## config.mk

```make
export PLATFORM = ihp-sg13g2
export DESIGN_NAME = sequence_gen
export DESIGN_NICKNAME = d
export VERILOG_FILES = /design/src/rtl/sequence_gen.sv
export SDC_FILE = /design/constraint.sdc
export NUM_CORES = 1
export LEC_CHECK = 0
export BUFFER_PORTS_ARGS = -buffer_cell sg13g2_buf_4
export CAP_MARGIN = 20
export CELL_PAD_IN_SITES_DETAIL_PLACEMENT = 0
export CELL_PAD_IN_SITES_GLOBAL_PLACEMENT = 1
export CORE_ASPECT_RATIO = 1.2
export CORE_MARGIN = 30
export CORE_UTILIZATION = 48
export DETAILED_ROUTE_END_ITERATION = 6
export GPL_TIMING_DRIVEN = 0
export PLACE_DENSITY = 0.87
export SYNTH_ARGS = -nofsm -noshare
export SYNTH_HDL_FRONTEND = slang
export SYNTH_SLANG_ARGS = --single-unit
```

## constraint.sdc

```tcl
create_clock -name clk -period 2.35 [get_ports clk]
set_input_delay 0.47 -clock clk [delete_from_list [all_inputs] [get_ports clk]]
set_output_delay 0.47 -clock clk [all_outputs]
set_load 0.05 [all_outputs]
```

## src/rtl/sequence_gen.sv

```systemverilog
// Serial pattern transmitter: sends a WIDTH-bit word (D_IN or PATTERN) one bit per clock, repeated REPEAT+1 times.
// Optional macro SEQ_GEN_PARITY_EN appends an even-parity bit after every word.
module sequence_gen #(
  parameter int unsigned      WIDTH     = 8,
  parameter logic [WIDTH-1:0] PATTERN   = WIDTH'(8'hD5),
  parameter bit               MSB_FIRST = 1'b0,
  parameter int unsigned      RPT_W     = 4
) (
  input  logic             clk,
  input  logic             rst_n,
  input  logic             start,
  input  logic             abort,
  input  logic             use_din,
  input  logic [WIDTH-1:0] d_in,
  input  logic [RPT_W-1:0] repeats,
  output logic             ser_out,
  output logic             ser_valid,
  output logic             busy,
  output logic             done
);

  localparam int unsigned CNT_W = (WIDTH > 1) ? $clog2(WIDTH) : 1;
  localparam logic [CNT_W-1:0] LAST_BIT = CNT_W'(WIDTH - 1);

  typedef enum logic [1:0] {
    IDLE  = 2'd0,
    SHIFT = 2'd1
`ifdef SEQ_GEN_PARITY_EN
    , PAR = 2'd2
`endif
  } state_t;

  state_t           state;
  logic [WIDTH-1:0] word;
  logic [WIDTH-1:0] sreg;
  logic [CNT_W-1:0] bit_cnt;
  logic [RPT_W-1:0] word_cnt;

  logic [WIDTH-1:0] start_word_c;
  logic             last_data_c;
  logic             word_end_c;

  // Bit that leaves first from a word, and the word with that bit consumed.
  function automatic logic lead(input logic [WIDTH-1:0] w);
    return MSB_FIRST ? w[WIDTH-1] : w[0];
  endfunction

  function automatic logic [WIDTH-1:0] advance(input logic [WIDTH-1:0] w);
    return MSB_FIRST ? (w << 1) : (w >> 1);
  endfunction

  assign start_word_c = use_din ? d_in : PATTERN;
  assign last_data_c  = (state == SHIFT) && (bit_cnt == LAST_BIT);
`ifdef SEQ_GEN_PARITY_EN
  assign word_end_c   = (state == PAR);
`else
  assign word_end_c   = last_data_c;
`endif

  always_ff @(posedge clk or negedge rst_n) begin
    if (!rst_n) begin
      state     <= IDLE;
      word      <= '0;
      sreg      <= '0;
      bit_cnt   <= '0;
      word_cnt  <= '0;
      ser_out   <= 1'b0;
      ser_valid <= 1'b0;
      busy      <= 1'b0;
      done      <= 1'b0;
    end else begin
      done <= 1'b0;
      if (state == IDLE) begin
        // Abort beats start when both arrive in IDLE.
        if (start && !abort) begin
          word      <= start_word_c;
          word_cnt  <= repeats;
          sreg      <= advance(start_word_c);
          ser_out   <= lead(start_word_c);
          bit_cnt   <= '0;
          ser_valid <= 1'b1;
          busy      <= 1'b1;
          state     <= SHIFT;
        end
      end else if (abort) begin
        state     <= IDLE;
        bit_cnt   <= '0;
        ser_out   <= 1'b0;
        ser_valid <= 1'b0;
        busy      <= 1'b0;
      end else if (word_end_c) begin
        if (word_cnt != '0) begin
          // Reload without a gap cycle; valid stays high.
          word_cnt <= word_cnt - RPT_W'(1);
          sreg     <= advance(word);
          ser_out  <= lead(word);
          bit_cnt  <= '0;
          state    <= SHIFT;
        end else begin
          state     <= IDLE;
          bit_cnt   <= '0;
          ser_out   <= 1'b0;
          ser_valid <= 1'b0;
          busy      <= 1'b0;
          done      <= 1'b1;
        end
`ifdef SEQ_GEN_PARITY_EN
      end else if (last_data_c) begin
        ser_out <= ^word;
        state   <= PAR;
`endif
      end else begin
        ser_out <= lead(sreg);
        sreg    <= advance(sreg);
        bit_cnt <= bit_cnt + CNT_W'(1);
      end
    end
  end

endmodule

```

* Yosys cells after proc, flatten, opt, wreduce, memory -nomap -nowiden *
Index checks and enable logic that the tools add are counted.
W data, S select, Z words.

storage, ports and cells
  register bits = 28
  bits of input ports = 17
  output and inout bits = 4
  logic and storage cells = 63

operators by class
  add/sub/neg operators = 2
  equal/unequal tests = 6
  mux-type cells = 34
  reduce and logical (&&, ||, !) cells = 13

operator list
  operator               count
  $mux W8                6
  $mux W4                5
  $mux W1                15
  $mux W3                4
  $mux W2                4
  $reduce_and A3 Y1      2
  $ne A2 B1 Y1 const B   2
  $reduce_and A2 Y1      2
  $reduce_and A4 Y1      1
  $reduce_bool A2 Y1     2
  $reduce_bool A4 Y1     1
  $sub A4 B1 Y4 const B  1
  $add A3 B1 Y3 const B  1
  $eq A3 B3 Y1 const B   1
  $ne A3 B1 Y1 const B   1
  $ne A3 B3 Y1 const B   1
  $reduce_bool A3 Y1     1
  $eq A2 B1 Y1 const B   1
  $logic_and A1 B1 Y1    2
  $logic_not A2 Y1       1
  $logic_not A1 Y1       1

* Logic depth before layout (Yosys ltp) *
Gate-level depths: netlist (run 1).

  word-level depth = 5
  depth in mapped cells = 6
  depth with buffers taken out = 4

* Least setup slack after synthesis (run 1) *
OpenSTA, ideal clock, no wires.

  path type = input -> register
  start = input port abort
  end = register word[0]
  setup time = 122 ps
  arrival = 981 ps
  slack = 1246 ps
  stages = 5
  cells stage by stage = nand2b_1 > nor2_2 > buf_2 > nor2_1 > a21oi_1

on the way
  word-level cells in the longest chain between the ends = 3

ends and longest elaborated chain
  what                                line  text
  start, declared                     12    input logic abort,
  $logic_not A1 Y1                    75    if (start && !abort) begin
  $logic_and A1 B1 Y1                 75
  $reduce_and A2 Y1 (no source line)  n/a
  end signal, assigned                76    word <= start_word_c;
  end, declared                       34    logic [WIDTH-1:0] word;

No other way between the ends.
A chain may end at the register's enable or synchronous reset.

* Worst setup path after layout (run 1) *
Same ends and word-level chain as after synthesis.

==> results of run 1 <==
==> sequential cells by signal (all words and copies together) (netlist names) <==
name,count
state,1
busy,1
word,8
ser_out,1
sreg,7
bit_cnt,3
done,1
word_cnt,4
==> power groups by stage <==
stage	Clock [mW]	Combinational, mW	Sequential (mW)
final	0.179	0.153	0.706
after global routing	0.197	0.168	0.711
after CTS	0.183	0.153	0.706
after detailed placement	0	0.152	0.714
after global placement	0	0.144	0.711
after floorplan	0	0.0900	0.712
==> Yosys cell counts (all sizes together) <==
library cell,count
a221oi,3
and2,1
a22oi,7
buf,10
or2,3
xor2,1
nor2b,7
xnor2,2
nor3,12
a21o,2
nor4,2
nand3b,1
mux2,6
or4,2
nor2,14
o21ai,13
nand3,15
dfrbpq,26
inv,11
nand2,5
nand2b,2
a21oi,10
and3,1
==> worst paths after layout <==
| path | slack [ps] | endpoint | cells after the start |
|---|---|---|---|
| setup / recovery | 1020 | word[0] | 7 |
| hold / removal | 310 | word[1] | 2 |
| setup reg to reg | 1150 | sreg[5] | 5 |
| hold reg to reg | 310 | word[1] | 2 |
| max in group asynchronous | 1150 | bit_cnt[1] | 4 |
| min in group asynchronous | 640 | state[0] | 2 |
==> routing by layer <==
layer | wire length (um) | share of wire | vias to the layer above
Metal1 | - | - | 647
Metal4 | 208 | 0.039 | 0
Metal5 | 0 | 0 | -
Metal2 | 2838 | 0.54 | 569
Metal3 | 2236 | 0.42 | 41
==> worst min-delay path: stages (launching register included) <==
cell and delay (ps):
dfrbpq_1 190, inv_1 30, o21ai_1 60
==> cell type report <==
| cell class | instances | area [sq um] | share of cell area |
|---|---|---|---|
| timing repair buffer | 31 | 370.1 | 0.1243 |
| buffer | 10 | 85.28 | 0.02864 |
| inverter | 11 | 59.88 | 0.02011 |
| clock buffer | 5 | 72.58 | 0.02438 |
| sequential | 26 | 1274 | 0.4278 |
| multi-input combinational | 109 | 1105 | 0.3711 |
| clock inverter | 2 | 10.89 | 0.003656 |
==> cell usage in the layout, fill, tap and decap left out <==
cell type and instances:
nand2b_1 2, o21ai_1 13, nor4_1 1, nor3_1 12, nor2b_1 7, and3_1 1, a21oi_1 10, a22oi_1 7
or2_1 3, xor2_1 1, inv_1 13, nor4_2 1, a21o_1 2, dfrbpq_1 26, a221oi_1 3, xnor2_1 2
nand2_2 1, nor2_1 13, nand3b_1 1, buf_1 17, nor2_2 1, and2_1 1, buf_4 26, nand3_1 15
mux2_1 6, or4_2 2, buf_2 3, nand2_1 4
==> cells by family after synthesis <==
group	Yosys count
xor gates and xnor gates	3
muxes	6
AOI/OAI and AO/OA	35
DFF	26
and+or+nand+nor	65
buffers and inverters	21
==> impl_metrics.tcl, run 1 <==
set metrics [dict create \
    status "finished clean" \
    ant_nets 0 \
    grt_use_total 0.04305 \
    power.share.switching 0.2030 \
    p_leak_nw 137.7 \
    path_cells "buf_4 > nand2b_1 > nor2_2 > buf_2 > buf_1 > nor2_1 > a21oi_1" \
    crit_fanout 8 \
    path_class "in -> reg" \
    path_buf_inv 3 \
    cts_root_buf "buf_4" \
    antenna_found_initial 0 \
    nFillCells 279 \
    drt-initial-drc-count 142 \
    clk_path_buf_depth 2 \
    setup_viol_count_final 0 \
    placed_cell_area_sq_um 2894 \
    grt_max_degree 9 \
    p_clk_frac 0.173 \
    maxSlewHeadroom 0.8958 \
    drc 0 \
    grt_pass1_vias 1256 \
    setup_ws_ps 1018 \
    metal4_usage 0.0005215 \
    hold_class "reg -> reg" \
    tapCellCount 0 \
    synthXorXnorAreaFrac 0.01726 \
    start_kind "input port" \
    rsz0062_at_grt "false" \
    wire_per_inst_um 27.24 \
    setup_tns_ps 0 \
    grt_use_metal2 0.1095 \
    utilization 0.5989 \
    cts_tree "done" \
    yosysTopAreaCell "dfrbpq_1" \
    cts_setup_buffers 0 \
    place_congestion 0.5063 \
    avgSynthCellArea_sq_um 16.18 \
    grt_util_metal3 0.06656 \
    synthToLayoutAreaGrowth_pct 17.97 \
    antenna_cells 0 \
    grt_pass1_wl_um 8359 \
    vdd_ir_drop_max_v 0.001837 \
    io_buffer_count 20 \
    ys_seq_area_frac 0.5047 \
    crit_family "simple AND/OR/NAND/NOR gates" \
    dp.cells 187 \
    slowest_delay_ps 200 \
    syn_inst 156 \
    nets 211 \
    dr.pass1.iters 4 \
    wirelength_um 5284 \
    synth_top_area_frac 0.5047 \
    synth_area_leaders "dfrbpq_1, nand3_1, o21ai_1" \
    synth_comb_area_leader "simple AND/OR/NAND/NOR gates" \
    synthesis.nets 173 \
    ctsResizeCount 0 \
    synthSimpleGateAreaFrac 0.2373 \
    synth-warning-count 1 \
    start_util 0.5077 \
    cts_buffers 5 \
    drv_slew 0 \
    hpwl_um 4092 \
    core_area_sq_um 4971 \
    p_comb_frac 0.147 \
    skew_ps 5.339 \
    syn_area_sq_um 2524 \
    synth_cell_types 28 \
    cts.sink_count 26 \
    htree_levels 2 \
    clk_latency_ps 200 \
    crit_start "abort" \
    fin_area_sq_um 2977 \
    busiest_layer "Metal2" \
    viasPerCell 6.479 \
    finalPower_mw 1.038 \
    internal_power_mw 0.8269 \
    drv_fanout 0 \
    drive_above_1_share 0.1753 \
    r2r-start "word_cnt[0]" \
    synth-seq-cells 26 \
    pre_cts_slack_ps 800.8 \
    grt-ovfl-total 0 \
    fp.dieH_um 139.4 \
    cp_data_required_time_ps 2420 \
    seqPwrFrac 0.680 \
    critical_path_arrival_ps 1410 \
    min_period_ps 1332 \
    cp_slowest_cell "nor2_2" \
    drv_cap 0 \
    p_sw_mw 0.2107 \
    final_cells 194 \
    clk_pin_slew_ps 50 \
    num_rows 20 \
    synth_mux_area_frac 0.04314 \
    hold_slack_ps 309.6 \
    hp-start "word[1]" \
    finalCritPeriodShare 0.5668 \
    hold_violations 0 \
    cp-end-kind "register" \
    powerDensity_nw_per_um2 348.5 \
    die_area_sq_um 17600 \
    synth-compound-area-share 0.1401 \
    worstMarginPinSlew_ps 261.2 \
    ios 21 \
    ctsHoldBuffers 0 \
    fmax_ghz 0.7507 \
    die_w_um 126.2 \
    num_vias 1257 \
]
Note: power is estimated with default switching activity, not from simulation.
==> inputs of run 2 (changes only) <==
Settings changed: CORE_UTILIZATION 48 to 41, PLACE_DENSITY 0.87 to 0.79.
Clock period 2.35 ns to 1.2 ns, I/O delays scaled along.
==> run 2 against run 1 <==
Against the previous run: final cell count grew 1.5%; core utilization is 9.0 points lower; largest power group unchanged; clock power up 98%; largest cell class unchanged; sequential share of layout area down 0.38 points; highest routed layer unchanged.
==> impl_metrics.tcl, run 2 (synthesis results as in run 1) <==
set metrics [dict create \
    start_util 0.4272 \
    dp.cells 187 \
    drv_slew 0 \
    hold_class "in -> reg" \
    place_congestion 0.4949 \
    num_rows 22 \
    grt_pass1_vias 1270 \
    worstMarginPinSlew_ps 243.4 \
    die_area_sq_um 19210 \
    ant_nets 0 \
    finalCritPeriodShare 0.9471 \
    hpwl_um 4130 \
    antenna_found_initial 0 \
    die_w_um 131.6 \
    cts_root_buf "buf_4" \
    cp_data_required_time_ps 1290 \
    maxSlewHeadroom 0.9029 \
    powerDensity_nw_per_um2 680.1 \
    antenna_cells 0 \
    grt_use_total 0.03952 \
    tapCellCount 0 \
    metal3_length_um 2329 \
    status "finished clean" \
    drv_cap 0 \
    htree_levels 2 \
    top_regs "word (8), sreg (7), word_cnt (4)" \
    cts.sink_count 26 \
    largest_reg_flops 8 \
    wire_per_inst_um 27.58 \
    crit_fanout 8 \
    dr.pass1.iters 4 \
    final_common_cell "buf_4" \
    setup_viol_count_final 0 \
    min_period_ps 1137 \
    synthToLayoutAreaGrowth_pct 19.20 \
    drt-initial-drc-count 107 \
    top_register "word" \
    cp-end-kind "register" \
    fp.dieH_um 145.9 \
    clk_pin_slew_ps 50 \
    drv_fanout 0 \
    hold_violations 0 \
    skew_ps 4.978 \
    grt_max_degree 9 \
    drive_above_1_share 0.1878 \
    ios 21 \
    fmax_ghz 0.8799 \
    cts_tree "done" \
    nets 214 \
    path_class "reg -> reg" \
    start_kind "register" \
    io_buffer_count 20 \
    wirelength_um 5434 \
    drc 0 \
    wl_metal2_um 2820 \
    critical_path_arrival_ps 1220 \
    clk_path_buf_depth 2 \
    clk_latency_ps 200 \
    cts_buffers 5 \
    grt_pass1_wl_um 8539 \
    wl_metal4_um 284 \
    r2r_slack_ps 60 \
    num_vias 1285 \
    viasPerCell 6.523 \
    setup_tns_ps 0 \
    p_leak_nw 195.0 \
    final_cell_mix "buf_4, dfrbpq_1, buf_1" \
    final_cells 197 \
    rsz0062_at_grt "false" \
    grt-ovfl-total 0 \
    hold_slack_ps 216.1 \
    vdd_ir_drop_max_v 0.005106 \
    core_area_sq_um 5908 \
]
==> run 2: changes by cell type in the layout (fill, tap and decap cells not counted) <==
cell / change
buf_4: +1
and3_2: +1
buf_1: +2
dfrbpq_2: +1
and3_1: -1
dfrbpq_1: -1
==> run 2: per-layer routing <==
metal,vias to the layer above,GRT usage,share of wire
Metal5,-,0,0
Metal4,0,0,0.052
Metal3,49,0.06048,0.43
Metal2,587,0.1023,0.52
Metal1,649,-,-
==> run 2: repair_timing <==
| item | CTS | global route |
|---|---|---|
| hold endpoints to repair | 0 | 0 |
| resized for setup | 1 | 3 |
| pin swaps | 0 | 2 |
| hold buffers | 0 | 0 |
| setup buffers | 0 | 3 |
| endpoints found under the setup margin | 1 | 8 |
==> run 2: through the flow <==
step | power, mW | instance area, sq um | setup WS (ps) | util
2_1_floorplan | 1.570 | 2524 | 181.7 | -
3_3_place_gp | 1.676 | 2814 | 24.62 | 0.4764
3_5_place_dp | 1.697 | 2894 | -123.5 | 0.4899
4_1_cts | 2.043 | 2979 | 4.324 | 0.5043
5_1_grt | 2.121 | 3008 | 1.433 | 0.5092
6_report | 2.046 | 3008 | 63.45 | 0.5092
==> run 2: area by class of cell <==
type                       instances  area, sq um
clock inverter                     2        10.89
multi-input combinational        109         1105
fill                             358         2899
sequential                        26         1276
buffer                            10        85.28
timing repair buffer              34        399.2
clock buffer                       5        72.58
inverter                          11        59.88
==> run 2: worst paths after layout <==
path	startpoint	end	depth (start not counted)
worst max-delay path	word_cnt[1]	sreg[1]	5
worst min-delay path	d_in[3]	word[3]	3
worst min register to register	word[2]	word[2]	2
worst max register to register	word_cnt[1]	sreg[1]	5
max in group asynchronous	rst_n	done	3
min in group asynchronous	rst_n	word_cnt[1]	2
==> run 2: worst max-delay path, cell delays in order (launching register included) <==
cell	delay, ps
dfrbpq_1	240
nor4_2	240
nand2_2	110
o21ai_1	110
buf_4	150
mux2_1	170
==> run 2: report_power, final <==
part	switching (mW)	internal [mW]
clock	0.196	0.159
sequential	0.0708	1.31
combinational	0.155	0.151
total	0.421	1.62
==> inputs of run 3 (changes only) <==
Settings changed: ABC_AREA set to 1, CORE_UTILIZATION 41 to 40.
==> run 3 against run 2 <==
Against the previous run: critical path depth grew 3; total power grew 61%; die area grew 1.3%; register-to-register slack gained 50 ps; critical path type unchanged; largest cell class unchanged; highest routed layer unchanged.
==> impl_metrics.tcl, run 3 <==
set metrics [dict create \
    dr.pass1.iters 4 \
    cp_slowest_cell "dfrbpq_1" \
    path_class "reg -> reg" \
    final_common_cell "nand2_1" \
    maxSlewHeadroom 0.9091 \
    synth_top_area_frac 0.5054 \
    drv_cap 0 \
    drv_fanout 0 \
    critPathMostFrequentCell "nand2_1" \
    wirelength_um 5225 \
    skew_ps 5.341 \
    synth-seq-cells 26 \
    pre_cts_slack_ps -110.6 \
    min_period_ps 1086 \
    place_congestion 0.4923 \
    ant_nets 0 \
    avgSynthCellArea_sq_um 14.00 \
    ctsHoldBuffers 0 \
    crit_fanout 4 \
    multi_input_area_sq_um 1116 \
    hold_class "in -> reg" \
    powerDensity_nw_per_um2 1092 \
    htree_levels 2 \
    antenna_cells 0 \
    antenna_found_initial 0 \
    top_regs "word (8), sreg (7), word_cnt (4)" \
    vdd_ir_drop_max_v 0.006494 \
    top_register "word" \
    setup_viol_count_final 0 \
    hold_violations 0 \
    largest_reg_flops 8 \
    synth_cell_types 18 \
    finalCritPeriodShare 0.9048 \
    cts_buffers 5 \
    grt_use_total 0.03856 \
    seq_area_sq_um 1274 \
    metal3_length_um 2351 \
    yosysTopAreaCell "dfrbpq_1" \
    ios 21 \
    synth-warning-count 1 \
    die_w_um 132.5 \
    start_util 0.4209 \
    start_kind "register" \
    post-synth-top-count-cell "nand2_1" \
    syn_inst 180 \
    wl_metal4_um 206 \
    drt-initial-drc-count 67 \
    io_buffer_count 20 \
    clk_latency_ps 200 \
    syn_area_sq_um 2520 \
    synth_area_leaders "dfrbpq_1, nand2_1, o21ai_1" \
    synth_common_cells "nand2_1, dfrbpq_1, o21ai_1" \
    ys_seq_area_frac 0.5054 \
    synthToLayoutAreaGrowth_pct 19.87 \
    clk_path_buf_depth 2 \
    wl_metal2_um 2667 \
    p_leak_nw 195.1 \
    clk_pin_slew_ps 50 \
    die_area_sq_um 19470 \
    finalPower_mw 3.298 \
    rsz0062_at_grt "false" \
    dominantRegCellSynth "dfrbpq_1" \
    wire_per_inst_um 23.54 \
    viasPerCell 5.761 \
    grt_pass1_wl_um 8258 \
    cts_root_buf "buf_4" \
    cts_tree "done" \
    num_vias 1279 \
    worstMarginPinSlew_ps 227.8 \
    grt_max_degree 9 \
    grt_pass1_vias 1297 \
    r2r_cells 8 \
    critical_path_arrival_ps 1170 \
    fp.dieH_um 147.0 \
    final_cell_mix "nand2_1, dfrbpq_1, buf_4" \
    drc 0 \
    core_area_sq_um 5988 \
    slowest_delay_ps 220 \
    hold_depth 2 \
    drv_slew 0 \
    nFillCells 380 \
    tapCellCount 0 \
    num_rows 22 \
    cp_data_required_time_ps 1280 \
    drive_above_1_share 0.1892 \
    grt-ovfl-total 0 \
    path_cells "nor2_2 > nand3_1 > buf_1 > nand2_1 > nand2_1 > nand2_2 > nand2_1 > nand2_1" \
    cts.sink_count 26 \
    setup_ws_ps 114.2 \
    status "finished clean" \
    nets 239 \
    cp-end-kind "register" \
    hpwl_um 4109 \
    fmax_ghz 0.9210 \
    synthesis.nets 197 \
]
run 3: changes by cell type after synthesis, sizes merged, moves of 7 or more:
cell,delta
inv,+7
nand3,+7
nor3,-9
o21ai,+11
nand2,+55
a22oi,-7
nor2b,-7
run 3: path summary, 6_finish.rpt:
path                               end  slack (ps)        start
max in group asynchronous      sreg[6]         580        rst_n
max                        word_cnt[2]         110  word_cnt[0]
min reg2reg                    sreg[1]         310      sreg[1]
min                               done         190        abort
min in group asynchronous      word[7]         520        rst_n
max reg2reg                word_cnt[2]         110  word_cnt[0]
run 3: final cells by class:
cell class / instances / share of cell area
clock inverters: 2 / 0.003604
multi-input cells: 131 / 0.3694
plain buffers: 5 / 0.01321
inverters: 18 / 0.03303
repair buffers: 35 / 0.1351
clock buffers: 5 / 0.02402
flip-flops and latches: 26 / 0.4216
run 3: routing by layer:
layer | global-route usage | up-vias | share of wire
Metal1 | - | 683 | -
Metal2 | 0.09638 | 570 | 0.51
Metal3 | 0.06138 | 26 | 0.45
Metal4 | 0.0004701 | 0 | 0.039
Metal5 | 0 | - | 0
run 3: logic make-up after synthesis:
group,after synthesis,synth area share
and+or+nand+nor,100,0.3211
AOI/OAI and AO/OA,29,0.1066
DFF,26,0.5054
buffers and inverters,23,0.05544
xor gates and xnor gates,2,0.01152
run 3: metrics by stage:
| step | setup TNS, ps | hold slack [ps] | area [sq um] | instances | util |
|---|---|---|---|---|---|
| 5_1_grt | 0 | 180.5 | 3021 | 222 | 0.5045 |
| 2_1_floorplan | 0 | 276.8 | 2520 | 180 | - |
| 6_report | 0 | 189.6 | 3021 | 222 | 0.5045 |
| 4_1_cts | 0 | 184.1 | 2992 | 220 | 0.4997 |
| 3_5_place_dp | -911.5 | 291.6 | 2898 | 212 | 0.4839 |
| 3_3_place_gp | 0 | 291.5 | 2811 | 200 | 0.4694 |
run 3: worst max-delay path: cells and delay by family, from the launching register on:
kind | cells | cell delay [ps]
and+or+nand+nor | 7 | 630
buffers and inverters | 1 | 120
DFF | 1 | 220
run 3: timing repair:
action	4_1_cts	5_1_grt
setup buffers	1	2
gates resized for setup	1	5
pin swaps	1	1
endpoints found under the setup margin	2	11
run 3: power breakdown:
part           switching, mW  internal (mW)
sequential             0.128           1.70
clock                  0.193          0.159
combinational          0.681          0.438
